`config.mk`:
```
export PLATFORM = asap7
export DESIGN_NAME = mem_arbiter_flat
export DESIGN_NICKNAME = d
export VERILOG_FILES = /design/src/rtl/mem_arbiter_if.sv /design/src/rtl/mem_arbiter.sv /design/src/flat_wrapper.sv
export SDC_FILE = /design/constraint.sdc
export NUM_CORES = 1
export LEC_CHECK = 0
export BUFFER_PORTS_ARGS = -buffer_cell BUFx2_ASAP7_75t_R
export CORE_MARGIN = 0.5
export CORE_UTILIZATION = 45
export CORNER = TC
export CTS_CLUSTER_SIZE = 30
export DETAILED_ROUTE_END_ITERATION = 7
export HOLD_SLACK_MARGIN = 3.0
export PLACE_DENSITY = 0.82
export SLEW_MARGIN = 20
export SYNTH_ARGS = -nofsm -noshare
export SYNTH_HDL_FRONTEND = slang
export SYNTH_SLANG_ARGS = --single-unit
```
`constraint.sdc`:
```
# times in ps, capacitances in fF
create_clock -name Clock -period 240 [get_ports Clock]
set_input_delay 36 -clock Clock [delete_from_list [all_inputs] [get_ports Clock]]
set_output_delay 36 -clock Clock [all_outputs]
set_load 10 [all_outputs]
```
`src/rtl/mem_arbiter_if.sv`:
```
// mem_arbiter_if: groups the two requester ports and the memory port of the
// arbiter.
//   Cpu_* / Dev_* : request, address, write flag and write data in; ack,
//                   read-valid and read data out
//   Mem_*         : registered address, write enable and write data out;
//                   read data in
//   Busy          : arbiter is in its access cycle
// Modports:
//   slave  - the arbiter side
//   master - the requester/memory environment side
interface mem_arbiter_if #(
  parameter int ADDR_W = 16,
  parameter int DATA_W = 16
);
  logic              Cpu_Req;
  logic [ADDR_W-1:0] Cpu_Addr;
  logic              Cpu_Write;
  logic [DATA_W-1:0] Cpu_WData;
  logic              Cpu_Ack;
  logic              Cpu_RValid;
  logic [DATA_W-1:0] Cpu_RData;

  logic              Dev_Req;
  logic [ADDR_W-1:0] Dev_Addr;
  logic              Dev_Write;
  logic [DATA_W-1:0] Dev_WData;
  logic              Dev_Ack;
  logic              Dev_RValid;
  logic [DATA_W-1:0] Dev_RData;

  logic [ADDR_W-1:0] Mem_Addr;
  logic              Mem_Write;
  logic [DATA_W-1:0] Mem_WData;
  logic [DATA_W-1:0] Mem_RData;
  logic              Busy;

  modport slave (
    input  Cpu_Req, Cpu_Addr, Cpu_Write, Cpu_WData,
    output Cpu_Ack, Cpu_RValid, Cpu_RData,
    input  Dev_Req, Dev_Addr, Dev_Write, Dev_WData,
    output Dev_Ack, Dev_RValid, Dev_RData,
    output Mem_Addr, Mem_Write, Mem_WData,
    input  Mem_RData,
    output Busy
  );

  modport master (
    output Cpu_Req, Cpu_Addr, Cpu_Write, Cpu_WData,
    input  Cpu_Ack, Cpu_RValid, Cpu_RData,
    output Dev_Req, Dev_Addr, Dev_Write, Dev_WData,
    input  Dev_Ack, Dev_RValid, Dev_RData,
    input  Mem_Addr, Mem_Write, Mem_WData,
    output Mem_RData,
    input  Busy
  );
endinterface

```
`src/rtl/mem_arbiter.sv`:
```
// mem_arbiter: shares one synchronous memory port between the CPU
// (requester 0) and a peripheral bus master (requester 1).
//
// Ports:
//   Clock - rising-edge clock
//   Reset - synchronous, active-high reset
//   bus   - mem_arbiter_if.slave (requester groups, memory port, Busy)
//
// Operation: an IDLE cycle arbitrates and registers the winner onto Mem_*;
// the following ACCESS cycle carries the owner's Ack and Mem_Write, then the
// arbiter returns to IDLE (one access per two cycles). Reads are tagged with
// the owner in a READ_LAT-deep pipeline so the returning Mem_RData is
// steered to the correct requester.
//
// Build option: MEM_ARB_RR_EN
//   undefined - fixed priority to the CPU, with a starvation counter that
//               hands the grant to the device after STARVE_LIMIT lost
//               arbitrations in a row
//   defined   - round-robin on simultaneous requests, CPU favoured first
//               after reset; no starvation counter
module mem_arbiter #(
  parameter int ADDR_W       = 16,
  parameter int DATA_W       = 16,
  parameter int READ_LAT     = 1,
  parameter int STARVE_LIMIT = 4
) (
  input logic          Clock,
  input logic          Reset,
  mem_arbiter_if.slave bus
);

  typedef enum logic {IDLE = 1'b0, ACCESS = 1'b1} state_t;

  state_t            state_reg;
  logic              owner_reg;      // 1 = device owns the current access
  logic [ADDR_W-1:0] mem_addr_reg;
  logic              mem_write_reg;
  logic [DATA_W-1:0] mem_wdata_reg;
  logic              cpu_ack_reg;
  logic              dev_ack_reg;
  logic              busy_reg;

  logic              any_req;
  logic              grant_dev;

  // Read-return tag pipeline: stage READ_LAT-1 lines up with Mem_RData.
  logic [READ_LAT-1:0] rd_valid_reg;
  logic [READ_LAT-1:0] rd_owner_reg;

`ifdef MEM_ARB_RR_EN
  logic last_dev_reg;                // 1 = device got the most recent grant
`else
  localparam int CNT_W = $clog2(STARVE_LIMIT + 1);
  localparam logic [CNT_W-1:0] STARVE_MAX = CNT_W'(STARVE_LIMIT);
  logic [CNT_W-1:0] starve_cnt_reg;
`endif

  always_comb begin
    any_req   = bus.Cpu_Req | bus.Dev_Req;
    grant_dev = 1'b0;
    if (bus.Dev_Req) begin
      if (!bus.Cpu_Req) begin
        grant_dev = 1'b1;
      end else begin
`ifdef MEM_ARB_RR_EN
        grant_dev = ~last_dev_reg;
`else
        grant_dev = (starve_cnt_reg == STARVE_MAX);
`endif
      end
    end
  end

  always_ff @(posedge Clock) begin
    if (Reset) begin
      state_reg     <= IDLE;
      owner_reg     <= 1'b0;
      mem_addr_reg  <= '0;
      mem_write_reg <= 1'b0;
      mem_wdata_reg <= '0;
      cpu_ack_reg   <= 1'b0;
      dev_ack_reg   <= 1'b0;
      busy_reg      <= 1'b0;
`ifdef MEM_ARB_RR_EN
      // Pretend the device was served last so the CPU wins the first tie.
      last_dev_reg  <= 1'b1;
`else
      starve_cnt_reg <= '0;
`endif
    end else begin
      // Ack and write enable are single-cycle pulses of the ACCESS cycle.
      cpu_ack_reg   <= 1'b0;
      dev_ack_reg   <= 1'b0;
      mem_write_reg <= 1'b0;
      case (state_reg)
        IDLE: begin
          if (any_req) begin
            state_reg   <= ACCESS;
            busy_reg    <= 1'b1;
            owner_reg   <= grant_dev;
            cpu_ack_reg <= ~grant_dev;
            dev_ack_reg <= grant_dev;
            if (grant_dev) begin
              mem_addr_reg  <= bus.Dev_Addr;
              mem_write_reg <= bus.Dev_Write;
              mem_wdata_reg <= bus.Dev_WData;
            end else begin
              mem_addr_reg  <= bus.Cpu_Addr;
              mem_write_reg <= bus.Cpu_Write;
              mem_wdata_reg <= bus.Cpu_WData;
            end
`ifdef MEM_ARB_RR_EN
            last_dev_reg <= grant_dev;
`else
            if (grant_dev) begin
              starve_cnt_reg <= '0;
            end else if (bus.Dev_Req && (starve_cnt_reg != STARVE_MAX)) begin
              starve_cnt_reg <= starve_cnt_reg + 1'b1;
            end
`endif
          end
        end
        ACCESS: begin
          state_reg <= IDLE;
          busy_reg  <= 1'b0;
        end
        default: begin
          state_reg <= IDLE;
          busy_reg  <= 1'b0;
        end
      endcase
    end
  end

  // A read enters the tag pipeline during its ACCESS cycle, so stage k is
  // visible k+1 cycles after the address first appears on Mem_Addr.
  always_ff @(posedge Clock) begin
    if (Reset) begin
      rd_valid_reg <= '0;
      rd_owner_reg <= '0;
    end else begin
      rd_valid_reg[0] <= (state_reg == ACCESS) && !mem_write_reg;
      rd_owner_reg[0] <= owner_reg;
      for (int i = READ_LAT - 1; i > 0; i--) begin
        rd_valid_reg[i] <= rd_valid_reg[i-1];
        rd_owner_reg[i] <= rd_owner_reg[i-1];
      end
    end
  end

  assign bus.Mem_Addr   = mem_addr_reg;
  assign bus.Mem_Write  = mem_write_reg;
  assign bus.Mem_WData  = mem_wdata_reg;
  assign bus.Busy       = busy_reg;
  assign bus.Cpu_Ack    = cpu_ack_reg;
  assign bus.Dev_Ack    = dev_ack_reg;
  assign bus.Cpu_RValid = rd_valid_reg[READ_LAT-1] & ~rd_owner_reg[READ_LAT-1];
  assign bus.Dev_RValid = rd_valid_reg[READ_LAT-1] &  rd_owner_reg[READ_LAT-1];
  assign bus.Cpu_RData  = bus.Mem_RData;
  assign bus.Dev_RData  = bus.Mem_RData;

endmodule

```
`src/flat_wrapper.sv`:
```
// flat-port wrapper written by rule: the top's interface ports become plain ports
module mem_arbiter_flat 
#(
  parameter int ADDR_W       = 16,
  parameter int DATA_W       = 16,
  parameter int READ_LAT     = 1,
  parameter int STARVE_LIMIT = 4
)
  (Clock, Reset, bus_Cpu_Req, bus_Cpu_Addr, bus_Cpu_Write, bus_Cpu_WData, bus_Cpu_Ack, bus_Cpu_RValid, bus_Cpu_RData, bus_Dev_Req, bus_Dev_Addr, bus_Dev_Write, bus_Dev_WData, bus_Dev_Ack, bus_Dev_RValid, bus_Dev_RData, bus_Mem_Addr, bus_Mem_Write, bus_Mem_WData, bus_Mem_RData, bus_Busy);
  mem_arbiter_if #(.ADDR_W(ADDR_W), .DATA_W(DATA_W)) bus_i ();
  input logic Clock;
  input logic Reset;
  input wire logic [$bits(bus_i.Cpu_Req)-1:0] bus_Cpu_Req;
  input wire logic [$bits(bus_i.Cpu_Addr)-1:0] bus_Cpu_Addr;
  input wire logic [$bits(bus_i.Cpu_Write)-1:0] bus_Cpu_Write;
  input wire logic [$bits(bus_i.Cpu_WData)-1:0] bus_Cpu_WData;
  output wire logic [$bits(bus_i.Cpu_Ack)-1:0] bus_Cpu_Ack;
  output wire logic [$bits(bus_i.Cpu_RValid)-1:0] bus_Cpu_RValid;
  output wire logic [$bits(bus_i.Cpu_RData)-1:0] bus_Cpu_RData;
  input wire logic [$bits(bus_i.Dev_Req)-1:0] bus_Dev_Req;
  input wire logic [$bits(bus_i.Dev_Addr)-1:0] bus_Dev_Addr;
  input wire logic [$bits(bus_i.Dev_Write)-1:0] bus_Dev_Write;
  input wire logic [$bits(bus_i.Dev_WData)-1:0] bus_Dev_WData;
  output wire logic [$bits(bus_i.Dev_Ack)-1:0] bus_Dev_Ack;
  output wire logic [$bits(bus_i.Dev_RValid)-1:0] bus_Dev_RValid;
  output wire logic [$bits(bus_i.Dev_RData)-1:0] bus_Dev_RData;
  output wire logic [$bits(bus_i.Mem_Addr)-1:0] bus_Mem_Addr;
  output wire logic [$bits(bus_i.Mem_Write)-1:0] bus_Mem_Write;
  output wire logic [$bits(bus_i.Mem_WData)-1:0] bus_Mem_WData;
  input wire logic [$bits(bus_i.Mem_RData)-1:0] bus_Mem_RData;
  output wire logic [$bits(bus_i.Busy)-1:0] bus_Busy;
  assign bus_i.Cpu_Req = bus_Cpu_Req;
  assign bus_i.Cpu_Addr = bus_Cpu_Addr;
  assign bus_i.Cpu_Write = bus_Cpu_Write;
  assign bus_i.Cpu_WData = bus_Cpu_WData;
  assign bus_Cpu_Ack = bus_i.Cpu_Ack;
  assign bus_Cpu_RValid = bus_i.Cpu_RValid;
  assign bus_Cpu_RData = bus_i.Cpu_RData;
  assign bus_i.Dev_Req = bus_Dev_Req;
  assign bus_i.Dev_Addr = bus_Dev_Addr;
  assign bus_i.Dev_Write = bus_Dev_Write;
  assign bus_i.Dev_WData = bus_Dev_WData;
  assign bus_Dev_Ack = bus_i.Dev_Ack;
  assign bus_Dev_RValid = bus_i.Dev_RValid;
  assign bus_Dev_RData = bus_i.Dev_RData;
  assign bus_Mem_Addr = bus_i.Mem_Addr;
  assign bus_Mem_Write = bus_i.Mem_Write;
  assign bus_Mem_WData = bus_i.Mem_WData;
  assign bus_i.Mem_RData = bus_Mem_RData;
  assign bus_Busy = bus_i.Busy;
  mem_arbiter #(.ADDR_W(ADDR_W), .DATA_W(DATA_W), .READ_LAT(READ_LAT), .STARVE_LIMIT(STARVE_LIMIT)) u_core (.Clock(Clock), .Reset(Reset), .bus(bus_i));
endmodule
```
Word-level counts from Yosys, hierarchy flattened

Cells that the tools add are included.

Output and inout bits: 70
Flip-flop bits (word level): 43
Word-level logic and storage cells: 40

$add $sub $neg: 1
Muxes and demuxes: 11
Bitwise logic cells: 7
Equality and inequality tests: 3
Reductions and logical operators: 7

Operator list:

| operator            | number |
|---|---|
| $mux 16             | 2 |
| $mux 3              | 2 |
| $mux 1              | 5 |
| $not 1->1           | 4 |
| $pmux 1 s2          | 2 |
| $add 3x1->3 const B | 1 |
| $eq 3x3->1 const B  | 1 |
| $ne 3x3->1 const B  | 1 |
| $reduce_and 3->1    | 1 |
| $reduce_or 3->1     | 1 |
| $and 1x1->1         | 2 |
| $logic_and 1x1->1   | 2 |
| $ne 2x1->1 const B  | 1 |
| $reduce_and 2->1    | 1 |
| $reduce_bool 2->1   | 1 |
| $logic_not 1->1     | 1 |
| $or 1x1->1          | 1 |

Longest topological paths before layout

Word-level depth: 5
Gate-level depth with buffers: 6
Depth with buffers taken out: 4

Worst setup path before layout

OpenSTA, ideal clock, no wires.

Path type: register to register
Start: register u_core.starve_cnt_reg[0]
End: register u_core.mem_addr_reg[0], in the netlist u_core.bus.Mem_Addr[0]
Buffers on the path: 2
Library setup time: 6.8 ps
Data arrival time: 217.0 ps
Slack: 16.2 ps
Data required time: 233.2 ps
Clock period less this slack: 223.8 ps
Cell stages (with the launch flop): 7
Cell sequence: DFFHQNx1 > AND2x2 > AO32x1 > BUFx3 > BUFx6f > AND3x1 > AO221x2

Word-level cells in the longest chain between the ends: 4

Ends and longest elaborated chain:

| what                     | line               | RTL |
|---|---|---|
| start: declaration       | mem_arbiter.sv:55  | `logic [CNT_W-1:0] starve_cnt_reg;` |
| start signal: assignment | mem_arbiter.sv:118 | `starve_cnt_reg <= starve_cnt_reg + 1'b1;` |
| $eq 3x3->1               | mem_arbiter.sv:68  | `grant_dev = (starve_cnt_reg == STARVE_MAX);` |
| $mux 1                   | mem_arbiter.sv:62  | `if (!bus.Cpu_Req) begin` |
| $mux 1                   | mem_arbiter.sv:61  | `if (bus.Dev_Req) begin` |
| $mux 16                  | mem_arbiter.sv:103 | `if (grant_dev) begin` |
| end signal: assignment   | mem_arbiter.sv:104 | `mem_addr_reg <= bus.Dev_Addr;` |
| end signal: assignment   | mem_arbiter.sv:108 | `mem_addr_reg <= bus.Cpu_Addr;` |
| end: declaration         | mem_arbiter.sv:36  | `logic [ADDR_W-1:0] mem_addr_reg;` |

Every way passes these cells.
A chain may end at the register's enable or synchronous reset.

Worst setup path after layout

Start: register u_core.rd_valid_reg
End: output port bus_Cpu_RValid

Word-level cells in the longest chain between the ends: 1

Ends and longest elaborated chain:

| what                             | line               | RTL |
|---|---|---|
| start: declaration               | mem_arbiter.sv:47  | `logic [READ_LAT-1:0] rd_valid_reg;` |
| start signal: indexed assignment | mem_arbiter.sv:145 | `rd_valid_reg[i] <= rd_valid_reg[i-1];` |
| $and 1x1->1                      | mem_arbiter.sv:157 | `assign bus.Cpu_RValid = rd_valid_reg[READ_LAT-1] & ~rd_owner_reg[READ_LAT-1];` |
| end: declaration                 | flat_wrapper.sv:18 | `output wire logic [$bits(bus_i.Cpu_RValid)-1:0] bus_Cpu_RValid;` |

Every way passes these cells.

==> flow_summary.json <==
{
  "status": "complete, no violations",
  "r2r-end": "u_core.bus.Mem_Addr[6]",
  "dr_wl_m4_um": 68,
  "drv_cap": 0,
  "wl_m2_um": 232,
  "yosys.area_share.simple": 0.232,
  "synthAdderAreaFrac": 0,
  "synth_compound_area_frac": 0.190,
  "power_density_mw_per_mm2": 13000,
  "syn_to_final_growth_pct": 23.4,
  "slew_viol_final": 0,
  "drive_above_1_share": 0.590,
  "startpoint_type": "flop",
  "setup_tns_ps": 0,
  "fp-row-count": 31,
  "start_util": 0.461,
  "power.internal_uw": 345,
  "rsz0062_at_grt": "false",
  "track_usage": 0.0899,
  "crit_type": "flop to primary output",
  "synth_cells": 265,
  "post-place-ws_ps": 8.33,
  "hold_viol_final": 0,
  "drc": 0,
  "num_vias": 2535,
  "design_area_um2": 40.1,
  "tritoncts": "built",
  "cpMaxStageDelayCell": "DFFHQNx1",
  "cts_inserted_buffers": 5,
  "ant_nets": 0,
  "cts-resized-gates": 0,
  "hold_buffers": 2,
  "clk_latency_ps": 55,
  "yosys_warnings": 1,
  "fmax_ghz": 4.51,
  "htreeDepth": 2,
  "cts_sinks": 43,
  "ys_types": 20,
  "syn_avg_cell_area_um2": 0.123,
  "yosysSeqAreaShare": 0.386,
  "hpwl_um": 492,
  "synth-seq-cells": 43,
  "ys_async_sr_fraction": 0,
  "synth_top_cell_by_area": "DFFHQNx1",
  "dp_cells": 398,
  "die_w_um": 9.50,
  "synth_comb_area_leader": "simple AND/OR/NAND/NOR gates",
  "cts_setup_buffers": 0,
  "synthXorXnorAreaFrac": 0.00493,
  "arrival_ps": 186,
  "routed_wl_um": 638,
  "netSwitchingFraction": 0.338,
  "finalCritPeriodShare": 0.925,
  "drt-pass1-iter-count": 4,
  "worstHoldPathType": "input port to flop",
  "combPwrFrac": 0.318,
  "syn_nets": 351,
  "synth_top_area_share": 0.386,
  "synthFlopType": "DFFHQNx1",
  "port_buffers": 107,
  "pin_count": 156,
  "reg2reg_depth": 5,
  "finalNonFillerCells": 408,
  "power_frac_clock": 0.225,
  "clk_pin_slew_ps": 38,
  "worstPathCellList": "INVx1 > AND2x2 > BUFx2",
  "tightest_slew_ps": 52.1,
  "setup_slack_ps": 18.0,
  "slew_headroom": 0.837,
  "hold_path_end": "u_core.bus.Mem_Write",
  "via_per_inst": 6.21,
  "dieArea_um2": 90.3,
  "first_global_vias": 2478,
  "crit_fanout": 2,
  "syn-cell-area_um2": 32.5,
  "cpPeakStageDelay_ps": 63,
  "finalClockSkew_ps": 4.67,
  "min_path_cells": 3,
  "place_area_um2": 39.2,
  "r2r-start": "u_core.starve_cnt_reg[2]",
  "nFillCells": 384,
  "cp-end-kind": "primary output",
  "worstHoldStart": "bus_Dev_Write",
  "ir_drop_mv": 2.99,
  "required_ps": 204,
  "setup_viol": 0,
  "first_iter_violations": 84,
  "r2r_slack_ps": 19,
  "final_nets": 431,
  "dr_wl_m3_um": 301,
  "path_buf_inv": 2,
  "p_sw_uw": 176,
  "insertedDiodeCount": 0,
  "overflow": 0,
  "cts-root-buf": "BUFx2",
  "fin_crit_ps": 222,
  "critPathTopFamily": "flip-flops",
  "cts_buffer_depth": 2,
  "grt_max_degree": 27,
  "ys_top_cells_by_area": "DFFHQNx1 39%, AO221x2 13%, AND2x2 11%, AND3x1 10%, BUFx2 9.2%",
  "globalplace.congestion": 0.532,
  "synth_common_cells": "43 x DFFHQNx1, 43 x INVx1, 42 x AND2x2",
  "wl_per_cell_um": 1.56,
  "die_h_um": 9.50,
  "p_leak_nw": 35.9,
  "grt_pass1_wl_um": 1040,
  "core_um2": 70.5,
  "seq_power_share": 0.457
}
-- metal layers --
layer  vias to the layer above  GRT usage  share of wire
M1                        1015          -              -
M2                        1245      0.187           0.36
M3                         180      0.186           0.47
M4                          82     0.0345           0.11
M5                          13     0.0283          0.053
M6                           0    0.00233              0
M7                           -          0              0
-- layout make-up --
cell class                 count  area [µm²]  share of cell area
clock buffer                   7       0.685              0.0171
clock inverter                 1      0.0729             0.00182
inverter                      43        1.88              0.0469
multi-input combinational    130        13.9               0.346
sequential                    43        12.5               0.312
tap                           62        1.81              0.0451
timing repair buffer         122        9.26               0.231
-- cell families after synthesis --
| logic type | after synthesis |
|---|---|
| flip-flops | 43 |
| XOR/XNOR | 1 |
| AND/OR/NAND/NOR | 86 |
| AO/OA/AOI/OAI | 43 |
| buffers and inverters | 92 |
-- stage by stage --
stage	utilization	hold slack, ps	power, mW
floorplan	-	33.2	0.411
global placement	0.556	51.2	0.412
detailed placement	0.556	51.5	0.413
CTS	0.569	5.24	0.523
global route	0.569	3.61	0.535
finish	0.569	6.96	0.521
-- worst max-delay path by stage --
stage / slack, ps / startpoint / cells past startpoint / endpoint
6_report: 18 / u_core.rd_valid_reg / 3 / bus_Cpu_RValid
5_1_grt: 9 / u_core.starve_cnt_reg[2] / 5 / u_core.bus.Mem_Addr[6]
4_1_cts: 16 / u_core.rd_valid_reg / 3 / bus_Cpu_RValid
3_5_place_dp: 8 / bus_Cpu_Req / 6 / u_core.bus.Mem_WData[6]
3_3_place_gp: 12 / bus_Cpu_Req / 6 / u_core.bus.Mem_WData[7]
2_1_floorplan: 16 / u_core.starve_cnt_reg[0] / 6 / u_core.bus.Mem_Addr[0]
-- tightest hold or removal path, delay by kind of cell --
| family | cells | cell delay (ps) |
|---|---|---|
| buffers and inverters | 1 | 15 |
| AND/OR/NAND/NOR | 1 | 14 |
| AO/OA/AOI/OAI | 1 | 17 |
-- power by group through the flow --
stage	sequential (mW)	combinational [mW]	clock, mW
after CTS	0.238	0.166	0.119
after global placement	0.247	0.164	0
after floorplan	0.248	0.163	0
after global routing	0.239	0.171	0.125
after detailed placement	0.247	0.165	0
final	0.238	0.166	0.117
-- cell usage in the layout, fill, tap and decap left out --
cell,count
INVx3,1
BUFx4f,1
AO221x2,27
BUFx6f,3
DFFHQNx1,43
OAI21x1,1
AND3x2,1
OR2x2,1
AND2x2,42
AND3x1,38
OA211x2,1
BUFx3,10
NAND2x1,2
NOR2x1,2
INVx1,43
BUFx10,1
AO221x1,5
OA21x2,1
XOR2x2,1
AO32x1,3
AO21x1,5
BUFx2,114
Note: power is estimated with default switching activity, not from simulation.
